--- config.mk ---
export PLATFORM = asap7
export DESIGN_NAME = lock_attempt_ctrl
export DESIGN_NICKNAME = d
export VERILOG_FILES = /design/src/rtl/lock_attempt_ctrl.sv
export SDC_FILE = /design/constraint.sdc
export NUM_CORES = 1
export LEC_CHECK = 0
export ABC_AREA = 1
export BUFFER_PORTS_ARGS = -buffer_cell BUFx4_ASAP7_75t_R
export CAP_MARGIN = 20
export CORE_MARGIN = 1.2
export CORE_UTILIZATION = 54
export CORNER = WC
export DETAILED_ROUTE_END_ITERATION = 7
export GPL_ROUTABILITY_DRIVEN = 0
export PLACE_DENSITY = 0.78
export SETUP_SLACK_MARGIN = 20.0
export SLEW_MARGIN = 5
export SYNTH_ARGS = -nofsm -noshare
export SYNTH_HDL_FRONTEND = slang
export SYNTH_SLANG_ARGS = --single-unit
--- constraint.sdc ---
# times in ps, capacitances in fF
create_clock -name clk_50 -period 490 [get_ports clk_50]
set_input_delay 24.5 -clock clk_50 [delete_from_list [all_inputs] [get_ports clk_50]]
set_output_delay 24.5 -clock clk_50 [all_outputs]
set_load 5 [all_outputs]
--- src/rtl/lock_attempt_ctrl.sv ---
// Four-digit combination lock controller.
// It captures hex digits on the KEY3..KEY0 pulses, in that order.
// It checks or reprograms the stored password.
// It shows the result for a fixed time.
// After too many consecutive failures it locks the keypad out.
module lock_attempt_ctrl #(
  parameter logic [15:0] DEFAULT_PW    = 16'h01AF,
  parameter int unsigned MAX_FAIL      = 3,
  parameter int unsigned RESULT_CYCLES = 50_000_000,
  parameter int unsigned LOCK_CYCLES   = 500_000_000
) (
  input  logic        clk_50,
  input  logic        rst,
  input  logic [3:0]  USERIN,
  input  logic [3:0]  key_pulse,
  input  logic        mode_set,
  output logic [15:0] entry,
  output logic [15:0] stored_pw,
  output logic        ledg,
  output logic        ledr,
  output logic        armed,
  output logic        pw_updated,
  output logic [1:0]  fail_cnt,
  output logic [2:0]  state_o
);

  typedef enum logic [2:0] {
    S_IDLE    = 3'd0,
    S_D3      = 3'd1,
    S_D2      = 3'd2,
    S_D1      = 3'd3,
    S_CHECK   = 3'd4,
    S_RESULT  = 3'd5,
    S_LOCKOUT = 3'd6
  } state_t;

  localparam logic [1:0]  MAX_FAIL_C    = 2'(MAX_FAIL);
  // The counter is loaded with N-1 and runs down to 0, so the state lasts N cycles.
  localparam logic [31:0] RESULT_RELOAD = 32'(RESULT_CYCLES - 1);
  localparam logic [31:0] LOCK_RELOAD   = 32'(LOCK_CYCLES - 1);

  state_t      state_q;
  logic [15:0] entry_q;
  logic [15:0] stored_pw_q;
  logic        armed_q;
  logic [1:0]  fail_cnt_q;
  logic        result_ok_q;
  logic [31:0] cnt_q;
  logic        prog_q;
  logic        pw_updated_q;
  logic        ledg_q;
  logic        ledr_q;

  logic [1:0]  fail_inc_d;
  logic        check_pass_d;

  // Saturating failure increment and the pass/fail verdict for the CHECK cycle.
  // Programming succeeds only while armed.
  // A plain check succeeds on an exact match.
  always_comb begin
    fail_inc_d   = (fail_cnt_q >= MAX_FAIL_C) ? MAX_FAIL_C : fail_cnt_q + 2'd1;
    check_pass_d = prog_q ? armed_q : (entry_q == stored_pw_q);
  end

  // Main FSM with registered outputs.
  // The LEDs are set on the transition into RESULT or LOCKOUT.
  // They are cleared on the transition out of those states.
  always_ff @(posedge clk_50) begin
    if (rst) begin
      state_q      <= S_IDLE;
      entry_q      <= 16'h0000;
      stored_pw_q  <= DEFAULT_PW;
      armed_q      <= 1'b0;
      fail_cnt_q   <= 2'd0;
      result_ok_q  <= 1'b0;
      cnt_q        <= 32'd0;
      prog_q       <= 1'b0;
      pw_updated_q <= 1'b0;
      ledg_q       <= 1'b0;
      ledr_q       <= 1'b0;
    end else begin
      pw_updated_q <= 1'b0;
      case (state_q)
        S_IDLE: begin
          if (key_pulse == 4'b1000) begin
            entry_q[15:12] <= USERIN;
            prog_q         <= mode_set;  // mode is frozen for the rest of the entry
            state_q        <= S_D3;
          end
        end
        S_D3: begin
          if (key_pulse == 4'b0100) begin
            entry_q[11:8] <= USERIN;
            state_q       <= S_D2;
          end
        end
        S_D2: begin
          if (key_pulse == 4'b0010) begin
            entry_q[7:4] <= USERIN;
            state_q      <= S_D1;
          end
        end
        S_D1: begin
          if (key_pulse == 4'b0001) begin
            entry_q[3:0] <= USERIN;
            state_q      <= S_CHECK;
          end
        end
        S_CHECK: begin
          if (check_pass_d) begin
            result_ok_q <= 1'b1;
            ledg_q      <= 1'b1;
            ledr_q      <= 1'b0;
            cnt_q       <= RESULT_RELOAD;
            state_q     <= S_RESULT;
            if (prog_q) begin
              // Programming consumes the armed permission; the failure count is untouched.
              stored_pw_q  <= entry_q;
              pw_updated_q <= 1'b1;
              armed_q      <= 1'b0;
            end else begin
              armed_q    <= 1'b1;
              fail_cnt_q <= 2'd0;
            end
          end else begin
            result_ok_q <= 1'b0;
            armed_q     <= 1'b0;
            fail_cnt_q  <= fail_inc_d;
            ledg_q      <= 1'b0;
            ledr_q      <= 1'b1;
            if (fail_inc_d == MAX_FAIL_C) begin
              cnt_q   <= LOCK_RELOAD;
              state_q <= S_LOCKOUT;
            end else begin
              cnt_q   <= RESULT_RELOAD;
              state_q <= S_RESULT;
            end
          end
        end
        S_RESULT, S_LOCKOUT: begin
          if (cnt_q == 32'd0) begin
            if (state_q == S_LOCKOUT) begin
              fail_cnt_q <= 2'd0;
            end
            entry_q <= 16'h0000;
            ledg_q  <= 1'b0;
            ledr_q  <= 1'b0;
            state_q <= S_IDLE;
          end else begin
            cnt_q <= cnt_q - 32'd1;
          end
        end
        default: state_q <= S_IDLE;
      endcase
    end
  end

  assign entry      = entry_q;
  assign stored_pw  = stored_pw_q;
  assign ledg       = ledg_q;
  assign ledr       = ledr_q;
  assign armed      = armed_q;
  assign pw_updated = pw_updated_q;
  assign fail_cnt   = fail_cnt_q;
  assign state_o    = state_q;

endmodule
### Word-level counts from Yosys, hierarchy flattened

Index checks and enable logic that the tools add are counted.

* latch bits: 0
* word-level logic and storage cells: 93
* output and inout bits: 41
* register bits: 74
* input port bits: 11
* bits in read-only memories: 0
* memory bits (writable): 0
* memories: 0

* magnitude comparators: 1
* shift operators: 0
* $add $sub $neg: 2
* div/mod/pow operators: 0
* eq/ne operators: 20
* reduce and logical (&&, ||, !) cells: 19
* bitwise gates (word level): 2
* $mul: 0
* muxes and demuxes: 36

Operator list (count)
* $pmux 32 s2: 1
* $mux 29: 2
* $logic_not 32->1: 1
* $mux 32: 1
* $pmux 4 s2: 4
* $sub 32x1->32 const B: 1
* $pmux 3 s6: 1
* $eq 16x16->1: 1
* $mux 16: 1
* $mux 4: 4
* $mux 3: 5
* $reduce_and 3->1: 5
* $mux 2: 7
* $ne 2x2->1 const B: 7
* $reduce_bool 2->1: 5
* $eq 3x3->1 const B: 3
* $mux 1: 7
* $eq 3x2->1 const B: 2
* $reduce_and 2->1: 3
* $reduce_and 5->1: 1
* $eq 4x1->1 const B: 1
* $eq 4x2->1 const B: 1
* $eq 4x3->1 const B: 1
* $eq 4x4->1 const B: 1
* other kinds (12): 14

### Logic depth before layout (Yosys ltp)

Gate-level depths: netlist of run 1.

* depth after elaboration: 6
* depth in mapped cells: 11
* gate-level depth less buffers: 10

### Worst setup path before layout of run 1

No wires, ideal clock.

* kind: reg2reg
* from: reg state_q[0], in the netlist state_o[0]
* to: reg entry_q[13], in the netlist entry[13]
* period minus slack after synthesis: 491.1 ps
* data arrival time: 462.3 ps
* setup time: 28.8 ps
* required time: 461.2 ps
* setup slack: -1.1 ps
* stages on the path, launching flop included: 10
* path buffers: 0
* path through: DFFHQNx1 -> INVx2 -> AO21x2 -> NOR2x1 -> INVx2 -> AOI21x1 -> INVx2 -> AND2x4 -> AOI21x1 -> OA21x2

* longest elaborated chain between the ends: 4
* elaborated cells between the ends (all ways): 9
* those cells by class: eq/ne (4); mux (1); reduce/logical (4)

RTL lines
* start: declaration: line 42 `state_t state_q;`
* start signal: assignment: line 70 `state_q <= S_IDLE;`
* start signal: assignment: line 88 `state_q <= S_D3;`
* start signal: assignment: line 94 `state_q <= S_D2;`
* $eq 3x3->1: line 83 `case (state_q)`
* $reduce_or 2->1: line 83
* $ne 2x2->1 (no line) / $reduce_bool 2->1 (equally long branches)
* $reduce_and 3->1 (no line)
* end signal: assignment: line 71 `entry_q <= 16'h0000;`
* end signal: assignment: line 86 `entry_q[15:12] <= USERIN;`
* end signal: assignment: line 145 `entry_q <= 16'h0000;`
* end: declaration: line 43 `logic [15:0] entry_q;`

Parallel ways exist; a longest one is shown, timed or not.
A chain may end at the register's enable or synchronous reset.

### Worst setup path after layout of run 1

* from: reg cnt_q[10]
* to: reg cnt_q[5]

* longest elaborated chain between the ends: 3

RTL lines
* start: declaration: line 48 `logic [31:0] cnt_q;`
* start signal: assignment: line 150 `cnt_q <= cnt_q - 32'd1;`
* $logic_not 32->1: line 141 `if (cnt_q == 32'd0) begin`
* $ne 2x2->1 (no line)
* $reduce_and 2->1 (no line)

No other way between the ends.

==> results of run 1 <==
==> power breakdown <==
group / switching (W) / internal (W)
Combinational: 0.0000914 / 0.0000701
Clock: 0.0000532 / 0.0000990
Sequential: 0.00000814 / 0.000156
==> metal layers <==
| layer | up-vias | GRT usage |
|---|---|---|
| M2 | 2655 | 0.186 |
| M1 | 2013 | - |
| M5 | 0 | 0.0281 |
| M6 | 0 | 0 |
| M7 | - | 0 |
| M3 | 198 | 0.193 |
| M4 | 47 | 0.0218 |
==> sequential cells by signal, indices dropped and copies added, names as in the netlist <==
register    count
ledr            1
fail_cnt        2
armed           1
stored_pw      16
cnt_q          32
ledg            1
entry          16
state_o         3
pw_updated      1
prog_q          1
==> cell type report <==
cell class	instances	area share
Clock buffer	15	0.0357
Clock inverter	1	0.00124
Inverter	80	0.0448
Multi-Input combinational cell	376	0.496
Sequential cell	74	0.262
Tap cell	82	0.0290
Timing Repair Buffer	123	0.131
==> cells by family after synthesis <==
group / count (synthesis) / share of synthesized area
simple gates: 192 / 0.285
flops: 74 / 0.316
xor+xnor: 22 / 0.0517
buf+inv: 114 / 0.0975
compound gates: 161 / 0.250
==> through the flow <==
| step | area, um^2 | power (W) | worst slack, ps | utilization | hold WS (ps) |
|---|---|---|---|---|---|
| after CTS | 80.1 | 0.000474 | 19.6 | 0.647 | 0.697 |
| after global routing | 82.4 | 0.000492 | 12.7 | 0.666 | 2.57 |
| final | 82.4 | 0.000479 | 30.7 | 0.666 | 4.63 |
| after global placement | 75.7 | 0.000323 | 12.4 | 0.612 | 81.8 |
| after detailed placement | 75.7 | 0.000325 | 3.89 | 0.612 | 83.0 |
| after floorplan | 68.8 | 0.000298 | 7.40 | - | 39.3 |
==> worst max-delay path, stage by stage (launching register included) <==
cell      delay (ps)
DFFHQNx1          90
NAND2x1           39
NOR2x1            37
NAND2x2           28
NOR2x2            19
AND2x4            34
NAND2x1           19
OAI21x1           31
INVx5             57
OAI21x1           44
AOI21x1           21
==> layout by cell type (no fill, tap or decap), drive strengths merged <==
cell and n:
OA211 13, AND2 17, AND4 1, AOI21 55, OR3 9, NOR2 45, XNOR2 17, NOR3 2
INV 81, OR2 5, AND3 22, BUF 138, NAND2 68, OAI21 26, NAND3 20, DFFHQN 74
OA21 17, AO21 50, OR4 4, XOR2 5
==> what timing repair did <==
item                                    CTS  global route
endpoints found under the setup margin   14            37
hold buffers                              4             4
setup buffers                            11            22
hold endpoints to repair                  4             4
pin swaps                                 6             4
gates cloned                              1             0
gates resized for setup                   0             8
==> final timing paths <==
path | to | start | slack (ps)
hold / removal | entry[6] | USERIN[2] | 5
setup reg to reg | cnt_q[5] | cnt_q[10] | 31
hold reg to reg | cnt_q[23] | cnt_q[23] | 96
setup / recovery | cnt_q[5] | cnt_q[10] | 31
==> reports/qor.yml, run 1 <==
status: "completed"
grt_pass1_wl_um: 2100
start_util: 0.552
synth_cells: 563
ys_types: 33
max_freq_ghz: 2.18
synth_fp_nets: 574
dieArea_um2: 186
io-pin-count: 52
seq_area_frac_synth: 0.316
drt-total-wl_um: 1330
syn_area_um2: 68.3
synth_top_cell_by_area: "DFFHQNx1"
clkSinkCount: 74
rr_worst_depth: 10
tritoncts: "done"
slew_headroom: 0.183
yosysTopAreaCellShare: 0.316
layout-drive-gt1-share: 0.365
fillerInstances: 617
cts_root_buf: "BUFx4"
diodes: 0
synth_most_common_cell: "INVx1"
synth.area.top_cells: "DFFHQNx1 32%, AOI21x1 9.4%, NAND2x1 8.1%"
grt_usage: 0.0887
fin_skew_ps: 7.66
period_needed_ps: 459
rows: 41
die_h_um: 13.6
firstDrtPassIters: 4
crit_fanout: 28
drt_iter0_drc: 94
rsz0062_at_grt: "yes"
clk_path_buf_depth: 2
ir_drop_mv: 5.19
wl_per_cell_um: 1.77
numPlacedInstances: 693
min_path_type: "in2reg"
wl_m3_um: 702
tightest_slew_ps: 262
final.setup.tns_ps: 0
drtAntennaViolNets: 0
period_share: 0.937
io_buffers: 51
core-area_um2: 124
yosys-top-cells-count: "75 x INVx1, 74 x DFFHQNx1, 63 x NAND2x1"
final_max_slew_viol_count: 0
area_delta_synth_final_pct: 20.7
layout.nets: 675
drv_cap: 0
vias: 4913
regArea_um2: 21.6
async_flop_share: 0
worstSetupPathType: "reg2reg"
die_w_um: 13.6
ctsHtreeMaxLevel: 3
min_path_cells: 4
via_per_inst: 6.54
drcViolationCount: 0
highest_layer: "M5"
drt-m2-wl_um: 496
syn_avg_cell_area_um2: 0.121
multi_input_area_um2: 40.9
required_ps: 557
yosysWarnings: 1
cp-end-kind: "flop"
grt-ovfl-total: 0
ys.flop_type: "DFFHQNx1"
cts_made_buffers: 9
hold_viol_final: 0
insertion_delay_ps: 96
grt_pass1_vias: 4546
setup_violations: 0
dp_hpwl_um: 971
grt_max_degree: 42
clk_pin_slew_ps: 40
powerDensity_nw_per_um2: 5810
ys_ff_latch: 74
final_cells: 751
arrival_ps: 526
leakage_nw: 1260
critPathLaunchType: "flop"
wl_m4_um: 94
Power figures use the tool's default switching activity.
==> inputs of run 2 (changes only) <==
--- a/config.mk
+++ b/config.mk
@@ -8,12 +8,14 @@
 export ABC_AREA = 1
 export BUFFER_PORTS_ARGS = -buffer_cell BUFx4_ASAP7_75t_R
 export CAP_MARGIN = 20
+export CELL_PAD_IN_SITES_DETAIL_PLACEMENT = 0
+export CELL_PAD_IN_SITES_GLOBAL_PLACEMENT = 2
 export CORE_MARGIN = 1.2
-export CORE_UTILIZATION = 54
+export CORE_UTILIZATION = 35
 export CORNER = WC
 export DETAILED_ROUTE_END_ITERATION = 7
 export GPL_ROUTABILITY_DRIVEN = 0
-export PLACE_DENSITY = 0.78
+export PLACE_DENSITY_LB_ADDON = 0.1
 export SETUP_SLACK_MARGIN = 20.0
 export SLEW_MARGIN = 5
 export SYNTH_ARGS = -nofsm -noshare
==> run 2 against run 1 <==
Net effect:
- setup slack better by 2.8 ps
- combinational power about the same
- global-route usage down 2.2 points
- worst hold slack better by 3.8 ps
- largest power group unchanged
- critical path type unchanged
- clock-buffer cell count down 2
- total power down 6.8%
- sequential cell count unchanged
- utilization down 23 points
- cell count up 3.2%
==> reports/qor.yml, run 2 (synthesized netlist as in run 1, its figures left out) <==
status: "completed"
die_w_um: 16.4
grt_pass1_wl_um: 2260
fillerInstances: 1033
m3_usage: 0.142
final_common_cell: "DFFHQNx1"
grt.m4_usage: 0.0127
clk_pin_slew_ps: 39
cts_made_buffers: 9
clkSinkCount: 74
wl_m4_um: 64
final_cell_mix: "74 x DFFHQNx1, 73 x INVx1, 61 x NAND2x1"
drt-m2-wl_um: 634
start_util: 0.357
worstSetupPathType: "reg2reg"
fin_skew_ps: 6.77
grt_pass1_vias: 4530
firstDrtPassIters: 3
multi_input_area_um2: 40.8
grt_usage: 0.0669
drv_cap: 0
die_h_um: 16.4
hold_viol_final: 0
wl_per_cell_um: 1.93
grt-ovfl-total: 0
setup_violations: 0
regArea_um2: 21.6
cp-end-kind: "flop"
drt-total-wl_um: 1500
drcViolationCount: 0
vias: 4830
via_per_inst: 6.23
grt_max_degree: 33
ctsHtreeMaxLevel: 3
insertion_delay_ps: 94
grt-busiest-layer: "M2"
tritoncts: "done"
total_power_w: 0.000446
final_core_util: 0.433
core-area_um2: 191
period_needed_ps: 457
dp_hpwl_um: 1110
clk_path_buf_depth: 2
drt_iter0_drc: 45
wl_m3_um: 761
max_freq_ghz: 2.19
diodes: 0
ir_drop_mv: 1.72
area_delta_synth_final_pct: 21.2
dieArea_um2: 268
rsz0062_at_grt: "no"
cts_root_buf: "BUFx4"
arrival_ps: 529
m2_usage: 0.148
min_path_type: "in2reg"
largest_reg_flops: 32
period_share: 0.932
required_ps: 562
final_max_slew_viol_count: 0
drtAntennaViolNets: 0
layout-drive-gt1-share: 0.366
tightest_slew_ps: 221
io_buffers: 51
leakage_nw: 1260
powerDensity_nw_per_um2: 5390
regMostFlops: "cnt_q"
slew_headroom: 0.308
critPathLaunchType: "flop"
crit_fanout: 14
io-pin-count: 52
rows: 51
layout.nets: 679
==> run 2: what timing repair did <==
| item | in CTS | in global routing |
|---|---|---|
| pin swaps | 1 | 11 |
| endpoints found under the setup margin | 40 | 35 |
| setup buffers | 3 | 24 |
| hold buffers | 6 | 5 |
| hold endpoints to repair | 7 | 5 |
| gates resized for setup | 2 | 15 |
| gates cloned | 0 | 3 |
==> run 2: layer usage <==
metal | part of all wire | up-vias
M5 | 0.025 | 0
M7 | 0 | -
M4 | 0.043 | 39
M1 | - | 2023
M6 | 0 | 0
M3 | 0.51 | 162
M2 | 0.42 | 2606
==> run 2: final timing paths <==
path | end | start | slack, ps | cells past startpoint
max | cnt_q[6] | cnt_q[14] | 33 | 11
max reg2reg | cnt_q[6] | cnt_q[14] | 33 | 11
min reg2reg | cnt_q[23] | cnt_q[23] | 96 | 2
min | prog_q | key_pulse[2] | 8 | 4
==> run 2: worst max-delay path, cell delays in order (launching register included) <==
cell and delay (ps):
DFFHQNx1 91, NAND2x1 45, NOR2x2 28, NAND2x2 28, NOR2x2 21, AND2x4 35
NAND2x1 20, OAI21x1 40, BUFx6f 43, INVx6 25, OAI21x1 32, AOI21x1 22
==> run 2: where the power goes <==
group	switching [W]	internal, W	total, W	leakage [nW]
combinational	0.0000920	0.0000720	0.000165	1030
clock	0.0000554	0.0000611	0.000116	40.1
sequential	0.00000866	0.000156	0.000165	193
total	0.000156	0.000289	0.000446	1260
==> run 2: cell type report <==
class	instances	share of cell area
Inverter	80	0.0446
Timing Repair Buffer	126	0.139
Clock buffer	13	0.0227
Tap cell	102	0.0359
Multi-Input combinational cell	376	0.493
Clock inverter	3	0.00352
Timing Repair inverter	1	0.00106
Sequential cell	74	0.261
==> run 2: stage by stage <==
| step | cells | hold slack, ps | setup slack (ps) | TNS, ps | cell area [um^2] |
|---|---|---|---|---|---|
| after floorplan | 563 | 39.3 | 7.40 | 0 | 68.8 |
| after global placement | 718 | 82.9 | 8.36 | 0 | 76.7 |
| after detailed placement | 718 | 82.8 | -1.38 | -4.13 | 76.7 |
| after CTS | 743 | 0.141 | 21.7 | 0 | 79.6 |
| after global routing | 775 | 4.92 | 15.6 | 0 | 82.8 |
| final | 775 | 8.40 | 33.5 | 0 | 82.8 |
==> inputs of run 3 (changes only) <==
--- a/config.mk
+++ b/config.mk
@@ -5,7 +5,6 @@
 export SDC_FILE = /design/constraint.sdc
 export NUM_CORES = 1
 export LEC_CHECK = 0
-export ABC_AREA = 1
 export BUFFER_PORTS_ARGS = -buffer_cell BUFx4_ASAP7_75t_R
 export CAP_MARGIN = 20
 export CELL_PAD_IN_SITES_DETAIL_PLACEMENT = 0
@@ -13,6 +12,7 @@
 export CORE_MARGIN = 1.2
 export CORE_UTILIZATION = 35
 export CORNER = WC
+export CTS_CLUSTER_SIZE = 12
 export DETAILED_ROUTE_END_ITERATION = 7
 export GPL_ROUTABILITY_DRIVEN = 0
 export PLACE_DENSITY_LB_ADDON = 0.1
==> run 3 against run 2 <==
Net effect:
- cell count fell by 5.0%
- critical path depth fell by 3
- non-clock buffer count rose by 21
- die area fell by 5.5%
- synthesized cell count fell by 7.3%
- design area fell by 5.4%
- worst hold slack improved by 5.9 ps
- highest routed layer unchanged
- global-route usage rose by 0.67 points
==> reports/qor.yml, run 3 <==
status: "completed"
grt_usage: 0.0736
path_cells: "XNOR2x1, OA211x2, AND4x2, AO221x1, OA21x2, BUFx3, AO21x1, AOI21x1"
wl_m4_um: 87
ctsHtreeMaxLevel: 3
grt-ovfl-total: 0
final_common_cell: "BUFx2"
ys.flop_type: "DFFHQNx1"
ir_drop_mv: 1.45
multi_input_area_um2: 35.9
critPathLaunchType: "flop"
die_w_um: 15.9
drt_iter0_drc: 78
cts_root_buf: "BUFx4"
synth_cells: 522
drtAntennaViolNets: 0
io-pin-count: 52
clkSinkCount: 74
arrival_ps: 540
start_util: 0.359
via_per_inst: 6.66
layout-drive-gt1-share: 0.444
worstSetupPathType: "reg2reg"
syn_avg_cell_area_um2: 0.122
layout.nets: 644
diodes: 0
dp_slack_ps: 8.25
final_area_um2: 78.3
slowest_stage: "DFFHQNx1"
largest_reg_flops: 32
async_flop_share: 0
fillerInstances: 962
grt_pass1_wl_um: 2300
final_max_slew_viol_count: 0
cp-end-kind: "flop"
die_h_um: 15.9
core-area_um2: 178
synth_fp_nets: 533
tritoncts: "done"
dieArea_um2: 253
wl_m3_um: 777
max_freq_ghz: 2.13
worst_slack_ps: 20.1
drv_cap: 0
clk_path_buf_depth: 2
syn_area_um2: 63.9
holdWs_ps: 14.3
vias: 4905
powerDensity_nw_per_um2: 4010
synth_most_common_cell: "DFFHQNx1"
hold_viol_final: 0
final_core_util: 0.440
rsz0062_at_grt: "yes"
drt-total-wl_um: 1530
rows: 49
post_dp_cell_area_um2: 72.4
final_cell_mix: "87 x BUFx2, 74 x DFFHQNx1, 60 x BUFx4"
synth.area.top_cells: "DFFHQNx1 34%, NAND2x1 7.4%, AO21x1 6.4%"
wl_per_cell_um: 2.07
area_delta_synth_final_pct: 22.6
yosysTopAreaCellShare: 0.338
ys_ff_latch: 74
min_path_type: "in2reg"
cts_made_buffers: 9
drt-m2-wl_um: 620
io_buffers: 51
setup_violations: 0
yosysWarnings: 1
ys_types: 39
required_ps: 560
clk_pin_slew_ps: 41
regMostFlops: "cnt_q"
period_share: 0.959
firstDrtPassIters: 4
crit_fanout: 6
grt_max_degree: 39
grt_pass1_vias: 4519
period_needed_ps: 470
leakage_nw: 1300
slowest_delay_ps: 100
tightest_slew_ps: 209
slew_headroom: 0.346
yosys-top-cells-count: "74 x DFFHQNx1, 57 x INVx1, 54 x NAND2x1"
insertion_delay_ps: 96
seq_area_frac_synth: 0.338
dp_hpwl_um: 1100
regArea_um2: 21.6
final.setup.tns_ps: 0
synth_top_cell_by_area: "DFFHQNx1"
fin_skew_ps: 7.79
drcViolationCount: 0
[run 3: changes by cell type in the layout (fill, tap and decap cells not counted), sizes merged, moves of 14 or more]
cell | previous run | this run
NOR2 | 45 | 24
AND4 | 1 | 20
AOI21 | 55 | 18
BUF | 139 | 159
INV | 84 | 67
NAND3 | 20 | 1
OA21 | 17 | 31
OAI21 | 26 | 6
[run 3: worst paths after layout]
check | startpoint | to | slack, ps | cells past startpoint
worst max-delay path | entry[9] | cnt_q[26] | 20 | 8
worst min-delay path | mode_set | prog_q | 14 | 3
worst max register to register | entry[9] | cnt_q[26] | 20 | 8
worst min register to register | cnt_q[31] | cnt_q[31] | 81 | 1
[run 3: kinds of logic (layout without fill, tap and decap cells)]
| group | after synthesis | after routing | synth area share |
|---|---|---|---|
| flops | 74 | 74 | 0.338 |
| compound gates | 150 | 150 | 0.261 |
| xor+xnor | 15 | 15 | 0.0379 |
| simple gates | 172 | 173 | 0.254 |
| buf+inv | 111 | 226 | 0.110 |
[run 3: worst max-delay path, delay by kind of cell (launching register included)]
kind | cells | cell delay [ps]
compound gates | 5 | 232
xor+xnor | 1 | 40
buf+inv | 1 | 35
flops | 1 | 100
simple gates | 1 | 36
[run 3: repair_timing]
item,in CTS,in global routing
cloned,0,1
hold buffers,7,0
resized for setup,7,7
setup endpoints to repair,25,28
setup buffers,12,18
endpoints found under the hold margin,17,0
pin swaps,8,12
[run 3: final cells by class]
type,count,area share
well taps,98,0.0365
inverters,63,0.0367
repair buffers,147,0.160
clock buffers,12,0.0285
flip-flops and latches,74,0.276
clock inverters,4,0.00503
multi-input cells,338,0.458
[run 3: layer usage]
layer / vias to the layer above / share of wire / global-route usage
M6: 0 / 0 / 0
M2: 2669 / 0.41 / 0.160
M5: 0 / 0.027 / 0.0225
M3: 195 / 0.51 / 0.157
M4: 41 / 0.057 / 0.0147
M1: 2000 / - / -
M7: - / 0 / 0
[run 3: through the flow]
stage	total power (W)	instances
after floorplan	0.000176	522
after global placement	0.000184	682
after detailed placement	0.000183	682
after CTS	0.000315	717
after global routing	0.000322	736
final	0.000314	736
[run 3: report_power, final]
group	switching, W	total (W)	leakage, nW	internal [W]
Clock	0.0000573	0.000135	51.3	0.0000779
Sequential	0.00000125	0.000144	192	0.000143
Combinational	0.0000191	0.0000346	1050	0.0000144
